File: src/rtl/vga_timing_gen_pkg.sv
// -----------------------------------------------------------------------------
// vga_pkg
// Shared constants for the VGA timing generator: default 640x480 timing,
// sync polarity encodings, default shadow-channel geometry and a helper that
// sums the four segments of a line or frame into its total length.
// -----------------------------------------------------------------------------
package vga_pkg;

    // Default 640x480 @ 60 Hz timing (pixel units / line units)
    localparam int DEF_H_ACTIVE = 32'd640;
    localparam int DEF_H_FP     = 32'd16;
    localparam int DEF_H_SYNC   = 32'd96;
    localparam int DEF_H_BP     = 32'd48;
    localparam int DEF_V_ACTIVE = 32'd480;
    localparam int DEF_V_FP     = 32'd10;
    localparam int DEF_V_SYNC   = 32'd2;
    localparam int DEF_V_BP     = 32'd33;
    localparam int DEF_CLK_DIV  = 32'd2;
    localparam int DEF_COORD_W  = 32'd10;

    // Shadowed host channels (main value plus player scores)
    localparam int DEF_NUM_CH   = 32'd5;
    localparam int DEF_CH_W     = 32'd16;

    // Active level of hsync/vsync
    localparam logic SYNC_NEG = 1'b0;
    localparam logic SYNC_POS = 1'b1;

    // Total length of a line or frame: active + front porch + sync + back porch
    function automatic int calc_total(input int active, input int fp,
                                      input int sync, input int bp);
        return active + fp + sync + bp;
    endfunction

endpackage

File: src/rtl/vga_timing_gen_if.sv
// -----------------------------------------------------------------------------
// vga_timing_gen_if
// Host write bus into the shadow-value staging registers.
//   wr_en   : write strobe
//   wr_ch   : channel index (indices >= NUM_CH are ignored by the slave)
//   wr_data : value to stage
// master = host side, slave = timing generator side.
// -----------------------------------------------------------------------------
interface vga_timing_gen_if
    import vga_pkg::*;
#(
    parameter int NUM_CH = DEF_NUM_CH,
    parameter int CH_W   = DEF_CH_W
);
    localparam int WCH_W = (NUM_CH > 32'd1) ? $clog2(NUM_CH) : 32'd1;

    logic             wr_en;
    logic [WCH_W-1:0] wr_ch;
    logic [CH_W-1:0]  wr_data;

    modport master (output wr_en, output wr_ch, output wr_data);
    modport slave  (input  wr_en, input  wr_ch, input  wr_data);
endinterface

File: src/rtl/vga_shadow_regs.sv
// -----------------------------------------------------------------------------
// vga_shadow_regs
// Double buffer for NUM_CH host values. Host writes land in a staging bank;
// the whole bank is copied into the shadow bank on commit_tick (vblank start),
// so the display only ever sees values that are constant for a whole frame.
// Ports:
//   clk, rst     : clock, synchronous active-high reset
//   commit_tick  : single-clk strobe, copy stage -> shadow on this edge
//   wr_en/wr_ch/wr_data : staging write (wr_ch >= NUM_CH ignored)
//   ch_data      : shadow bank, channel k at [k*CH_W +: CH_W]
//   commit       : registered one-clk pulse, same clk as ch_data updates
//   pending      : staging written since the last commit
// -----------------------------------------------------------------------------
module vga_shadow_regs
    import vga_pkg::*;
#(
    parameter int NUM_CH = DEF_NUM_CH,
    parameter int CH_W   = DEF_CH_W,
    parameter int WCH_W  = 32'd3
) (
    input  logic                   clk,
    input  logic                   rst,
    input  logic                   commit_tick,
    input  logic                   wr_en,
    input  logic [WCH_W-1:0]       wr_ch,
    input  logic [CH_W-1:0]        wr_data,
    output logic [NUM_CH*CH_W-1:0] ch_data,
    output logic                   commit,
    output logic                   pending
);
    // One extra bit so NUM_CH itself is representable for the range check
    localparam int                 LIM_W    = WCH_W + 32'd1;
    localparam logic [LIM_W-1:0]   CH_LIMIT = LIM_W'(NUM_CH);

    logic [CH_W-1:0] stage_r  [NUM_CH];
    logic [CH_W-1:0] shadow_r [NUM_CH];
    logic            commit_r;
    logic            pending_r;
    logic            wr_hit_s;

    // Write decode: only in-range channel indices touch the staging bank
    always_comb begin
        if (wr_en && ({1'b0, wr_ch} < CH_LIMIT)) begin
            wr_hit_s = 1'b1;
        end else begin
            wr_hit_s = 1'b0;
        end
    end

    // Stage/shadow banks, commit pulse and pending flag. Shadow samples the
    // pre-write stage, so a write on the commit edge waits for the next frame.
    always_ff @(posedge clk) begin
        if (rst) begin
            for (int k = 0; k < NUM_CH; k++) begin
                stage_r[k]  <= {CH_W{1'b0}};
                shadow_r[k] <= {CH_W{1'b0}};
            end
            commit_r  <= 1'b0;
            pending_r <= 1'b0;
        end else begin
            if (commit_tick) begin
                for (int k = 0; k < NUM_CH; k++) begin
                    shadow_r[k] <= stage_r[k];
                end
                commit_r <= 1'b1;
            end else begin
                commit_r <= 1'b0;
            end

            if (wr_hit_s) begin
                stage_r[wr_ch] <= wr_data;
                pending_r      <= 1'b1;
            end else if (commit_tick) begin
                pending_r      <= 1'b0;
            end else begin
                pending_r      <= pending_r;
            end
        end
    end

    // Flatten the shadow bank onto the output bus (wiring only)
    always_comb begin
        ch_data = {(NUM_CH*CH_W){1'b0}};
        for (int k = 0; k < NUM_CH; k++) begin
            ch_data[k*CH_W +: CH_W] = shadow_r[k];
        end
    end

    assign commit  = commit_r;
    assign pending = pending_r;

endmodule

File: src/rtl/vga_timing_gen.sv
// -----------------------------------------------------------------------------
// vga_timing_gen
// Parametrised VGA timing generator with frame-synchronous value shadowing.
// Ports:
//   clk, rst               : clock, synchronous active-high reset
//   wr_bus (slave)         : host write bus into the staging registers
//   pix_en                 : one-clk pulse every CLK_DIV clks (pixel clock)
//   hsync, vsync           : sync outputs, active level SYNC_POL
//   active                 : inside the visible area
//   hcount, vcount         : current pixel position
//   line_start/frame_start : one-clk pulses on entering h=0 / (0,0)
//   ch_data, commit, pending : shadowed values, commit pulse, staging dirty
// All outputs come straight from flops.
// -----------------------------------------------------------------------------
module vga_timing_gen
    import vga_pkg::*;
#(
    parameter int   H_ACTIVE = DEF_H_ACTIVE,
    parameter int   H_FP     = DEF_H_FP,
    parameter int   H_SYNC   = DEF_H_SYNC,
    parameter int   H_BP     = DEF_H_BP,
    parameter int   V_ACTIVE = DEF_V_ACTIVE,
    parameter int   V_FP     = DEF_V_FP,
    parameter int   V_SYNC   = DEF_V_SYNC,
    parameter int   V_BP     = DEF_V_BP,
    parameter int   CLK_DIV  = DEF_CLK_DIV,
    parameter logic SYNC_POL = SYNC_NEG,
    parameter int   COORD_W  = DEF_COORD_W,
    parameter int   NUM_CH   = DEF_NUM_CH,
    parameter int   CH_W     = DEF_CH_W
) (
    input  logic                   clk,
    input  logic                   rst,
    vga_timing_gen_if.slave        wr_bus,
    output logic                   pix_en,
    output logic                   hsync,
    output logic                   vsync,
    output logic                   active,
    output logic [COORD_W-1:0]     hcount,
    output logic [COORD_W-1:0]     vcount,
    output logic                   line_start,
    output logic                   frame_start,
    output logic [NUM_CH*CH_W-1:0] ch_data,
    output logic                   commit,
    output logic                   pending
);
    localparam int H_TOTAL = calc_total(H_ACTIVE, H_FP, H_SYNC, H_BP);
    localparam int V_TOTAL = calc_total(V_ACTIVE, V_FP, V_SYNC, V_BP);
    localparam int DIV_W   = (CLK_DIV > 32'd1) ? $clog2(CLK_DIV) : 32'd1;
    localparam int WCH_W   = (NUM_CH > 32'd1) ? $clog2(NUM_CH) : 32'd1;

    localparam logic [DIV_W-1:0]   DIV_LAST = DIV_W'(CLK_DIV - 32'd1);
    localparam logic [COORD_W-1:0] H_LAST   = COORD_W'(H_TOTAL - 32'd1);
    localparam logic [COORD_W-1:0] V_LAST   = COORD_W'(V_TOTAL - 32'd1);
    localparam logic [COORD_W-1:0] H_ACT    = COORD_W'(H_ACTIVE);
    localparam logic [COORD_W-1:0] V_ACT    = COORD_W'(V_ACTIVE);
    localparam logic [COORD_W-1:0] HS_BEG   = COORD_W'(H_ACTIVE + H_FP);
    localparam logic [COORD_W-1:0] HS_END   = COORD_W'(H_ACTIVE + H_FP + H_SYNC);
    localparam logic [COORD_W-1:0] VS_BEG   = COORD_W'(V_ACTIVE + V_FP);
    localparam logic [COORD_W-1:0] VS_END   = COORD_W'(V_ACTIVE + V_FP + V_SYNC);
    localparam logic [COORD_W-1:0] COORD_0  = {COORD_W{1'b0}};
    // Divider starts at 0, so with CLK_DIV == 1 pix_en is already high in reset
    localparam logic               PIX_EN_RST = (CLK_DIV == 32'd1);

    logic [DIV_W-1:0]   div_r, div_next_s;
    logic               pix_en_r;
    logic [COORD_W-1:0] h_r, v_r, h_next_s, v_next_s;
    logic               hsync_r, vsync_r, active_r;
    logic               line_start_r, frame_start_r;
    logic               commit_tick_s;

    // Divider next value: 0 .. CLK_DIV-1, wrapping
    always_comb begin
        if (div_r == DIV_LAST) begin
            div_next_s = {DIV_W{1'b0}};
        end else begin
            div_next_s = div_r + DIV_W'(1'b1);
        end
    end

    // Position the counters move to on the next pix_en edge
    always_comb begin
        if (h_r == H_LAST) begin
            h_next_s = COORD_0;
            if (v_r == V_LAST) begin
                v_next_s = COORD_0;
            end else begin
                v_next_s = v_r + COORD_W'(1'b1);
            end
        end else begin
            h_next_s = h_r + COORD_W'(1'b1);
            v_next_s = v_r;
        end
    end

    // Vblank start: the pix_en edge that lands on (0, V_ACTIVE)
    always_comb begin
        if (pix_en_r && (h_next_s == COORD_0) && (v_next_s == V_ACT)) begin
            commit_tick_s = 1'b1;
        end else begin
            commit_tick_s = 1'b0;
        end
    end

    // Divider, counters and decode. Decode uses the next position so the
    // registered flags always describe the hcount/vcount shown alongside them.
    always_ff @(posedge clk) begin
        if (rst) begin
            div_r         <= {DIV_W{1'b0}};
            pix_en_r      <= PIX_EN_RST;
            h_r           <= H_LAST;
            v_r           <= V_LAST;
            hsync_r       <= ~SYNC_POL;
            vsync_r       <= ~SYNC_POL;
            active_r      <= 1'b0;
            line_start_r  <= 1'b0;
            frame_start_r <= 1'b0;
        end else begin
            div_r    <= div_next_s;
            pix_en_r <= (div_next_s == DIV_LAST);
            if (pix_en_r) begin
                h_r           <= h_next_s;
                v_r           <= v_next_s;
                active_r      <= (h_next_s < H_ACT) && (v_next_s < V_ACT);
                hsync_r       <= ((h_next_s >= HS_BEG) && (h_next_s < HS_END)) ? SYNC_POL : ~SYNC_POL;
                vsync_r       <= ((v_next_s >= VS_BEG) && (v_next_s < VS_END)) ? SYNC_POL : ~SYNC_POL;
                line_start_r  <= (h_next_s == COORD_0);
                frame_start_r <= (h_next_s == COORD_0) && (v_next_s == COORD_0);
            end else begin
                line_start_r  <= 1'b0;
                frame_start_r <= 1'b0;
            end
        end
    end

    vga_shadow_regs #(
        .NUM_CH (NUM_CH),
        .CH_W   (CH_W),
        .WCH_W  (WCH_W)
    ) u_shadow (
        .clk         (clk),
        .rst         (rst),
        .commit_tick (commit_tick_s),
        .wr_en       (wr_bus.wr_en),
        .wr_ch       (wr_bus.wr_ch),
        .wr_data     (wr_bus.wr_data),
        .ch_data     (ch_data),
        .commit      (commit),
        .pending     (pending)
    );

    assign pix_en      = pix_en_r;
    assign hsync       = hsync_r;
    assign vsync       = vsync_r;
    assign active      = active_r;
    assign hcount      = h_r;
    assign vcount      = v_r;
    assign line_start  = line_start_r;
    assign frame_start = frame_start_r;

endmodule
File: src/flat_wrapper.sv
// flat-port wrapper written by rule: the top's interface ports become plain ports
module vga_timing_gen_flat import vga_pkg::*;
#(
    parameter int   H_ACTIVE = DEF_H_ACTIVE,
    parameter int   H_FP     = DEF_H_FP,
    parameter int   H_SYNC   = DEF_H_SYNC,
    parameter int   H_BP     = DEF_H_BP,
    parameter int   V_ACTIVE = DEF_V_ACTIVE,
    parameter int   V_FP     = DEF_V_FP,
    parameter int   V_SYNC   = DEF_V_SYNC,
    parameter int   V_BP     = DEF_V_BP,
    parameter int   CLK_DIV  = DEF_CLK_DIV,
    parameter logic SYNC_POL = SYNC_NEG,
    parameter int   COORD_W  = DEF_COORD_W,
    parameter int   NUM_CH   = DEF_NUM_CH,
    parameter int   CH_W     = DEF_CH_W
)
  (clk, rst, pix_en, hsync, vsync, active, hcount, vcount, line_start, frame_start, ch_data, commit, pending, wr_bus_wr_en, wr_bus_wr_ch, wr_bus_wr_data);
  vga_timing_gen_if #(.NUM_CH(NUM_CH), .CH_W(CH_W)) wr_bus_i ();
  input  logic clk;
  input  logic rst;
  output logic pix_en;
  output logic hsync;
  output logic vsync;
  output logic active;
  output logic [COORD_W-1:0] hcount;
  output logic [COORD_W-1:0] vcount;
  output logic line_start;
  output logic frame_start;
  output logic [NUM_CH*CH_W-1:0] ch_data;
  output logic commit;
  output logic pending;
  input wire logic [$bits(wr_bus_i.wr_en)-1:0] wr_bus_wr_en;
  input wire logic [$bits(wr_bus_i.wr_ch)-1:0] wr_bus_wr_ch;
  input wire logic [$bits(wr_bus_i.wr_data)-1:0] wr_bus_wr_data;
  assign wr_bus_i.wr_en = wr_bus_wr_en;
  assign wr_bus_i.wr_ch = wr_bus_wr_ch;
  assign wr_bus_i.wr_data = wr_bus_wr_data;
  vga_timing_gen #(.H_ACTIVE(H_ACTIVE), .H_FP(H_FP), .H_SYNC(H_SYNC), .H_BP(H_BP), .V_ACTIVE(V_ACTIVE), .V_FP(V_FP), .V_SYNC(V_SYNC), .V_BP(V_BP), .CLK_DIV(CLK_DIV), .SYNC_POL(SYNC_POL), .COORD_W(COORD_W), .NUM_CH(NUM_CH), .CH_W(CH_W)) u_core (.clk(clk), .rst(rst), .wr_bus(wr_bus_i), .pix_en(pix_en), .hsync(hsync), .vsync(vsync), .active(active), .hcount(hcount), .vcount(vcount), .line_start(line_start), .frame_start(frame_start), .ch_data(ch_data), .commit(commit), .pending(pending));
endmodule
File: config.mk
export PLATFORM = ihp-sg13g2
export DESIGN_NAME = vga_timing_gen_flat
export DESIGN_NICKNAME = d
export VERILOG_FILES = /design/src/rtl/vga_timing_gen_pkg.sv /design/src/rtl/vga_timing_gen_if.sv /design/src/rtl/vga_shadow_regs.sv /design/src/rtl/vga_timing_gen.sv /design/src/flat_wrapper.sv
export SDC_FILE = /design/constraint.sdc
export NUM_CORES = 1
export LEC_CHECK = 0
export ABC_CLOCK_PERIOD_IN_PS = 1500
export BUFFER_PORTS_ARGS = -buffer_cell sg13g2_buf_2
export CORE_UTILIZATION = 44
export DETAILED_ROUTE_END_ITERATION = 6
export MAX_ROUTING_LAYER = Metal4
export PLACE_DENSITY = 0.68
export SLEW_MARGIN = 20
export SYNTH_ARGS = -nofsm -noshare
export SYNTH_HDL_FRONTEND = slang
export SYNTH_SLANG_ARGS = --single-unit
File: constraint.sdc
create_clock -name clk -period 1.5 [get_ports clk]
set_input_delay 0.075 -clock clk [delete_from_list [all_inputs] [get_ports clk]]
set_output_delay 0.075 -clock clk [all_outputs]
set_load 0.05 [all_outputs]
==> results of run 1 <==
flip-flops by register name, summed over array words and instances (netlist names), 10 cells and up:
name                      count
u_core.vcount                10
u_core.u_shadow.stage_r      80
u_core.hcount                10
u_core.u_shadow.shadow_r     80
report_power, final:
part	internal (mW)	switching [mW]	total [mW]
Sequential	6.88	0.0511	6.93
Combinational	0.239	0.449	0.688
Clock	3.19	1.56	4.76
final cells by class:
cell class	instances	area, sq um
tie	188	1360
timing repair buffer	287	2990
sequential	188	9240
multi-input combinational	610	6280
clock inverter	4	21.8
clock buffer	52	1530
fill	1978	15900
inverter	5	27.2
cells by family (layout without fill, tap and decap cells):
logic type	count (synthesis)	in the layout	synth area share, %
and+or+nand+nor	403	403	21.1
DFF	188	188	55.3
xor gates and xnor gates	12	12	1.05
muxes	34	34	3.71
buffers and inverters	80	348	7.36
other	1	188	0.0436
AOI/OAI and AO/OA	161	161	11.5
repair_timing:
item	4_1_cts	5_1_grt
hold buffers	20	0
gates resized for setup	2	30
hold endpoints to repair	81	0
setup buffers	2	19
endpoints found under the setup margin	13	81
pin swaps	1	31
layer usage:
layer   track usage [%]  vias to the layer above  part of all wire (%)
Metal2             19.7                     3030                    53
Metal4                0                        0                   1.3
Metal5                -                        -                     0
Metal1                -                     3778                     -
Metal3             13.3                       88                    45
layout by cell type (no fill, tap or decap), types with 6 or more instances in the layout:
master,netlist,routed
nand2_2,80,90
dfrbpq_1,188,172
buf_8,13,44
tiehi,1,188
and4_1,7,7
dlygate4sd3_1,0,20
nand2b_1,8,8
o21ai_1,64,64
buf_4,1,8
xor2_1,6,6
nand2_1,192,182
nand4_1,7,7
nor2_1,28,28
mux2_1,33,33
buf_16,11,22
dfrbpq_2,0,16
inv_1,5,9
a21oi_1,10,9
nand3_1,15,15
and2_1,7,7
a21oi_2,80,81
buf_1,41,103
xnor2_1,6,6
nor2b_1,34,34
nor3_1,7,7
buf_2,9,142
synthesized netlist by cell type, types with 2 or more instances:
| cell type | n | area [sq um] |
|---|---|---|
| buf_1 | 41 | 298 |
| buf_8 | 13 | 307 |
| a21oi_2 | 80 | 1160 |
| nand2_2 | 80 | 871 |
| nand4_1 | 7 | 76.2 |
| nor2b_1 | 34 | 308 |
| buf_16 | 11 | 499 |
| o21ai_1 | 64 | 581 |
| nand3_1 | 15 | 136 |
| and3_1 | 3 | 38.1 |
| nor2_1 | 28 | 203 |
| and2_1 | 7 | 63.5 |
| or3_1 | 4 | 50.8 |
| xor2_1 | 6 | 87.1 |
| dfrbpq_1 | 188 | 9210 |
| xnor2_1 | 6 | 87.1 |
| a21oi_1 | 10 | 90.7 |
| a22oi_1 | 3 | 32.5 |
| inv_1 | 5 | 27.2 |
| mux2_1 | 33 | 599 |
| nand2_1 | 192 | 1390 |
| and4_1 | 7 | 102 |
| buf_2 | 9 | 81.6 |
| a21o_1 | 4 | 50.8 |
| nor4_1 | 5 | 54.4 |
| nor3_1 | 7 | 63.5 |
| or2_1 | 2 | 18.1 |
| nand2b_1 | 8 | 72.6 |
path summary, 6_finish.rpt:
check	start	end
setup / recovery	u_core.hcount[4]	u_core.u_shadow.shadow_r[0][53]
setup reg to reg	u_core.hcount[4]	u_core.u_shadow.shadow_r[0][53]
hold / removal	rst	u_core.u_shadow.shadow_r[0][48]
hold reg to reg	u_core.active	u_core.active
metrics by stage:
step           cells  setup WS, ps  instance area [sq um]  util, %
2_1_floorplan   1066         -54.9                  18100        -
3_3_place_gp    1237          1.27                  19200     51.3
3_5_place_dp    1237         -14.7                  19200     51.3
4_1_cts         1315          2.02                  21100     56.3
5_1_grt         1334         -63.4                  21400     57.4
6_report        1334          39.0                  21400     57.4
worst register-to-register path, stage by stage, from the launching register on:
cell and delay, ps:
dfrbpq_2 220, and4_1 170, and4_1 190, mux2_2 140, and4_2 260, buf_8 140, buf_1 90, nand2_2 70
a21oi_2 60
==> reports/results.ini, run 1 <==
[worst_setup_path]
path_cells=and4_1, and4_1, mux2_2, and4_2, buf_8, buf_1, nand2_2, a21oi_2
r2r_setup_slack_ps=40
cp_slowest_cell=and4_2
critPathMaxStageDelay_ps=260
critPathMaxFanout=7
required_ps=1750
reg2reg_depth=8
start_kind=flop
worst-path-buf-inv=2
arrival_ps=1710
path_class=flop to flop
end_kind=flop
crit_cells=8
cpMostUsedCell=and4_1
crit_family=simple AND/OR/NAND/NOR gates

[detailed_routing]
wl_metal4_um=416
antenna_left=0
num_vias=6896
drc=0
routed_via_density=5.17
wirelength_um=32200
wl_per_cell_um=24.1
first_pass_iters=4
wl_metal3_um=14600
dr.first_iter.drc_count=280
wl_metal2_um=17200

[cells_and_area]
syn2layout_area_growth_pct=28.7
layout-drive-gt1-share_pct=30.6
diodes=0
fin_nets=1351

[synth]
synth-seq-cells=188
synth_warnings=1
avgSynthCellArea_sq_um=19.0
ys_seq_area_share_pct=55.3
synth_cells=879
synth_top_flop_cell=dfrbpq_1
netlist_area_sq_um=16700
ys_types=35

[grt]
grt-ovfl-total=0
antenna_found_initial=0
grt_pass1_wl_um=49600
grt_pass1_vias=7436
grt_max_degree=17
grt_util_all_layers_pct=11.2

[clock_network]
cts_buffers=49
clk_pin_slew_ps=30
worstSkewPairLatency_ps=370
max-clock-path-buffers=3
root_buffer=buf_8
clock-sinks=188
cts_tree=built
htree_num_levels=5

[sta]
hold_viol=0
max_freq_mhz=684
drv_fanout=1
skew_ps=4.74
slew_viol_final=0
worstMarginPinSlew_ps=319
period_minus_slack_ps=1460
tns_ps=0
fin_crit_sh_pct=97.4
finalSetupViolCount=0
relSlewSlack_pct=87.3
rsz0062_at_grt=true
hold_slack_ps=47.8

[floorplanning]
taps=0
fp.dieW_um=230
dieHeight_um=230
core-area_sq_um=37400
io-pin-count=130
initial_core_util_pct=44.6
fp-row-count=51
die-area_sq_um=52700

[min_path]
min_path_type=input port to flop
whs_path_depth=3

[power_and_ir_drop]
p_leak_nw=1140
vdd_drop_max_mv=7.86
p_total_mw=12.4
powerDensity_nw_per_um2=577

[placement]
port_buffers=129
gp_congestion=0.643
dpl.hpwl_um=24600

[outcome]
status=finished, violations left
violations=fanout limit

[job]
cap_violations=0

Note: power is estimated with default switching activity, not from simulation.
==> run 2, diff against run 1 <==
RECOVER_POWER = 100   (was default)
==> reports/results.ini, run 2 (synthesis gave the netlist of run 1 again) <==
[clock_network]
htree_num_levels=5  ; unchanged
worstSkewPairLatency_ps=370  ; about the same
cts_buffers=49  ; unchanged
clk_pin_slew_ps=30  ; about the same
root_buffer=buf_8  ; unchanged
max-clock-path-buffers=3  ; unchanged
cts_tree=built  ; unchanged
clock-sinks=188  ; unchanged

[worst_setup_path]
r2r_end=u_core.u_shadow.shadow_r[0][53]  ; unchanged
required_ps=1750  ; about the same
path_class=flop to flop  ; unchanged
critPathMaxFanout=7  ; unchanged
crit_path_start=u_core.hcount[4]  ; unchanged
r2r_start=u_core.hcount[4]  ; unchanged
reg2reg_depth=8  ; unchanged
arrival_ps=1710  ; about the same
crit_end=u_core.u_shadow.shadow_r[0][53]  ; unchanged
r2r_setup_slack_ps=40  ; about the same
start_kind=flop  ; unchanged
end_kind=flop  ; unchanged

[floorplanning]
fp.dieW_um=230  ; unchanged
io-pin-count=130  ; unchanged
die-area_sq_um=52700  ; unchanged
dieHeight_um=230  ; unchanged
fp-row-count=51  ; unchanged
core-area_sq_um=37400  ; unchanged
initial_core_util_pct=44.6  ; unchanged
taps=0  ; unchanged

[cells_and_area]
fin_nets=1351  ; unchanged
layout_common_cells=207 x buf_1, 188 x tiehi, 182 x nand2_1  ; was 188 x tiehi, 182 x nand2_1, 172 x dfrbpq_1
syn2layout_area_growth_pct=27.6  ; was 28.7%
design_area_sq_um=21300  ; was 21400 sq um
layout-drive-gt1-share_pct=22.7  ; was 30.6%
nFillCells=2023  ; was 1978
final_common_cell=buf_1  ; was tiehi
utilization_pct=56.9  ; was 57.4%
reg_top3=u_core.u_shadow.shadow_r: 80 flops, u_core.u_shadow.stage_r: 80 flops  ; unchanged
diodes=0  ; unchanged

[min_path]
min_path_type=input port to flop  ; unchanged

[placement]
postPlaceCellArea_sq_um=19200  ; unchanged
gp_congestion=0.643  ; unchanged
dpl.hpwl_um=24600  ; unchanged
preCtsSetupSlack_ps=-14.7  ; unchanged
port_buffers=129  ; unchanged

[detailed_routing]
wirelength_um=32100  ; was 32200 um
first_pass_iters=4  ; unchanged
antenna_left=0  ; unchanged
routed_via_density=5.18  ; was 5.17
wl_per_cell_um=24.0  ; was 24.1 um
dr.first_iter.drc_count=299  ; was 280
drc=0  ; unchanged
num_vias=6915  ; was 6896

[sta]
max_freq_mhz=685  ; was 684 MHz
tns_ps=0  ; unchanged
skew_ps=5.09  ; was 4.74 ps
fin_crit_sh_pct=97.3  ; was 97.4%
period_minus_slack_ps=1460  ; about the same
worstMarginPinSlew_ps=322  ; was 319 ps
drv_fanout=1  ; unchanged
slew_viol_final=0  ; unchanged
hold_viol=0  ; unchanged
finalSetupViolCount=0  ; unchanged
rsz0062_at_grt=true  ; unchanged
finalWorstSetupSlack_ps=40.5  ; was 39.0 ps
relSlewSlack_pct=87.2  ; was 87.3%
hold_slack_ps=49.4  ; was 47.8 ps

[grt]
antenna_found_initial=0  ; unchanged
grt_pass1_wl_um=49600  ; unchanged
grt_util_all_layers_pct=11.2  ; unchanged
grt_pass1_vias=7436  ; unchanged
grt_max_degree=17  ; unchanged
grt-ovfl-total=0  ; unchanged

[power_and_ir_drop]
vdd_drop_max_mv=7.27  ; was 7.86 mV
powerDensity_nw_per_um2=582  ; was 577 nW/um^2
p_leak_nw=1140  ; about the same

[job]
cap_violations=0  ; unchanged

[outcome]
status=finished, violations left  ; unchanged
violations=fanout limit  ; unchanged

## run 2: cell types whose count changed in the layout (fill, tap and decap cells not counted)
cell and delta:
dfrbpq_1 +1, buf_2 -104, buf_1 +104, dfrbpq_2 -1
## run 2: critical path, cell delays in order, from the launching register on
cell      delay (ps)
dfrbpq_2         220
and4_1           170
and4_1           190
mux2_2           140
and4_2           260
buf_8            140
buf_1             90
nand2_2           60
a21oi_2           60
## run 2: routing by layer
layer	up-vias	wire [um]	GRT usage (%)
Metal1	3772	-	-
Metal2	3036	16900	19.7
Metal3	107	14600	13.3
Metal4	0	645	0
Metal5	-	0	-
## run 2: layout make-up
class / instances / area [sq um] / share of cell area, %
Multi-Input combinational cell: 610 / 6280 / 29.6
Tie cell: 188 / 1360 / 6.42
Inverter: 5 / 27.2 / 0.128
Timing Repair Buffer: 287 / 2800 / 13.2
Clock buffer: 52 / 1530 / 7.18
Clock inverter: 4 / 21.8 / 0.102
Sequential cell: 188 / 9240 / 43.4
## run 2: worst min-delay path by stage
stage                                  from                               to  cells after the start
after floorplan           wr_bus_wr_data[0]    u_core.u_shadow.stage_r[0][0]                      2
after global placement        u_core.active                    u_core.active                      2
after detailed placement       wr_bus_wr_en          u_core.u_shadow.pending                      3
after CTS                               rst  u_core.u_shadow.shadow_r[0][48]                      3
after global routing                    rst   u_core.u_shadow.shadow_r[0][4]                      3
final                                   rst  u_core.u_shadow.shadow_r[0][48]                      3
## run 2: repair_timing
item                                    CTS  global route
resized for setup                         2            30
pin swaps                                 1            31
hold buffers                             20             0
gates cloned                              0             0
endpoints found under the setup margin   13            81
setup buffers                             2            19
endpoints found under the hold margin    81             0
## run 2: through the flow
stage / power [mW] / std cells
3_3_place_gp: 7.60 / 1237
6_report: 12.4 / 1334
5_1_grt: 12.7 / 1334
2_1_floorplan: 7.42 / 1066
4_1_cts: 12.4 / 1315
3_5_place_dp: 7.61 / 1237
## run 2: power breakdown
group	switching [mW]	internal, mW	total, mW
clock network	1.56	3.19	4.76
logic	0.448	0.231	0.679
registers	0.0508	6.88	6.93
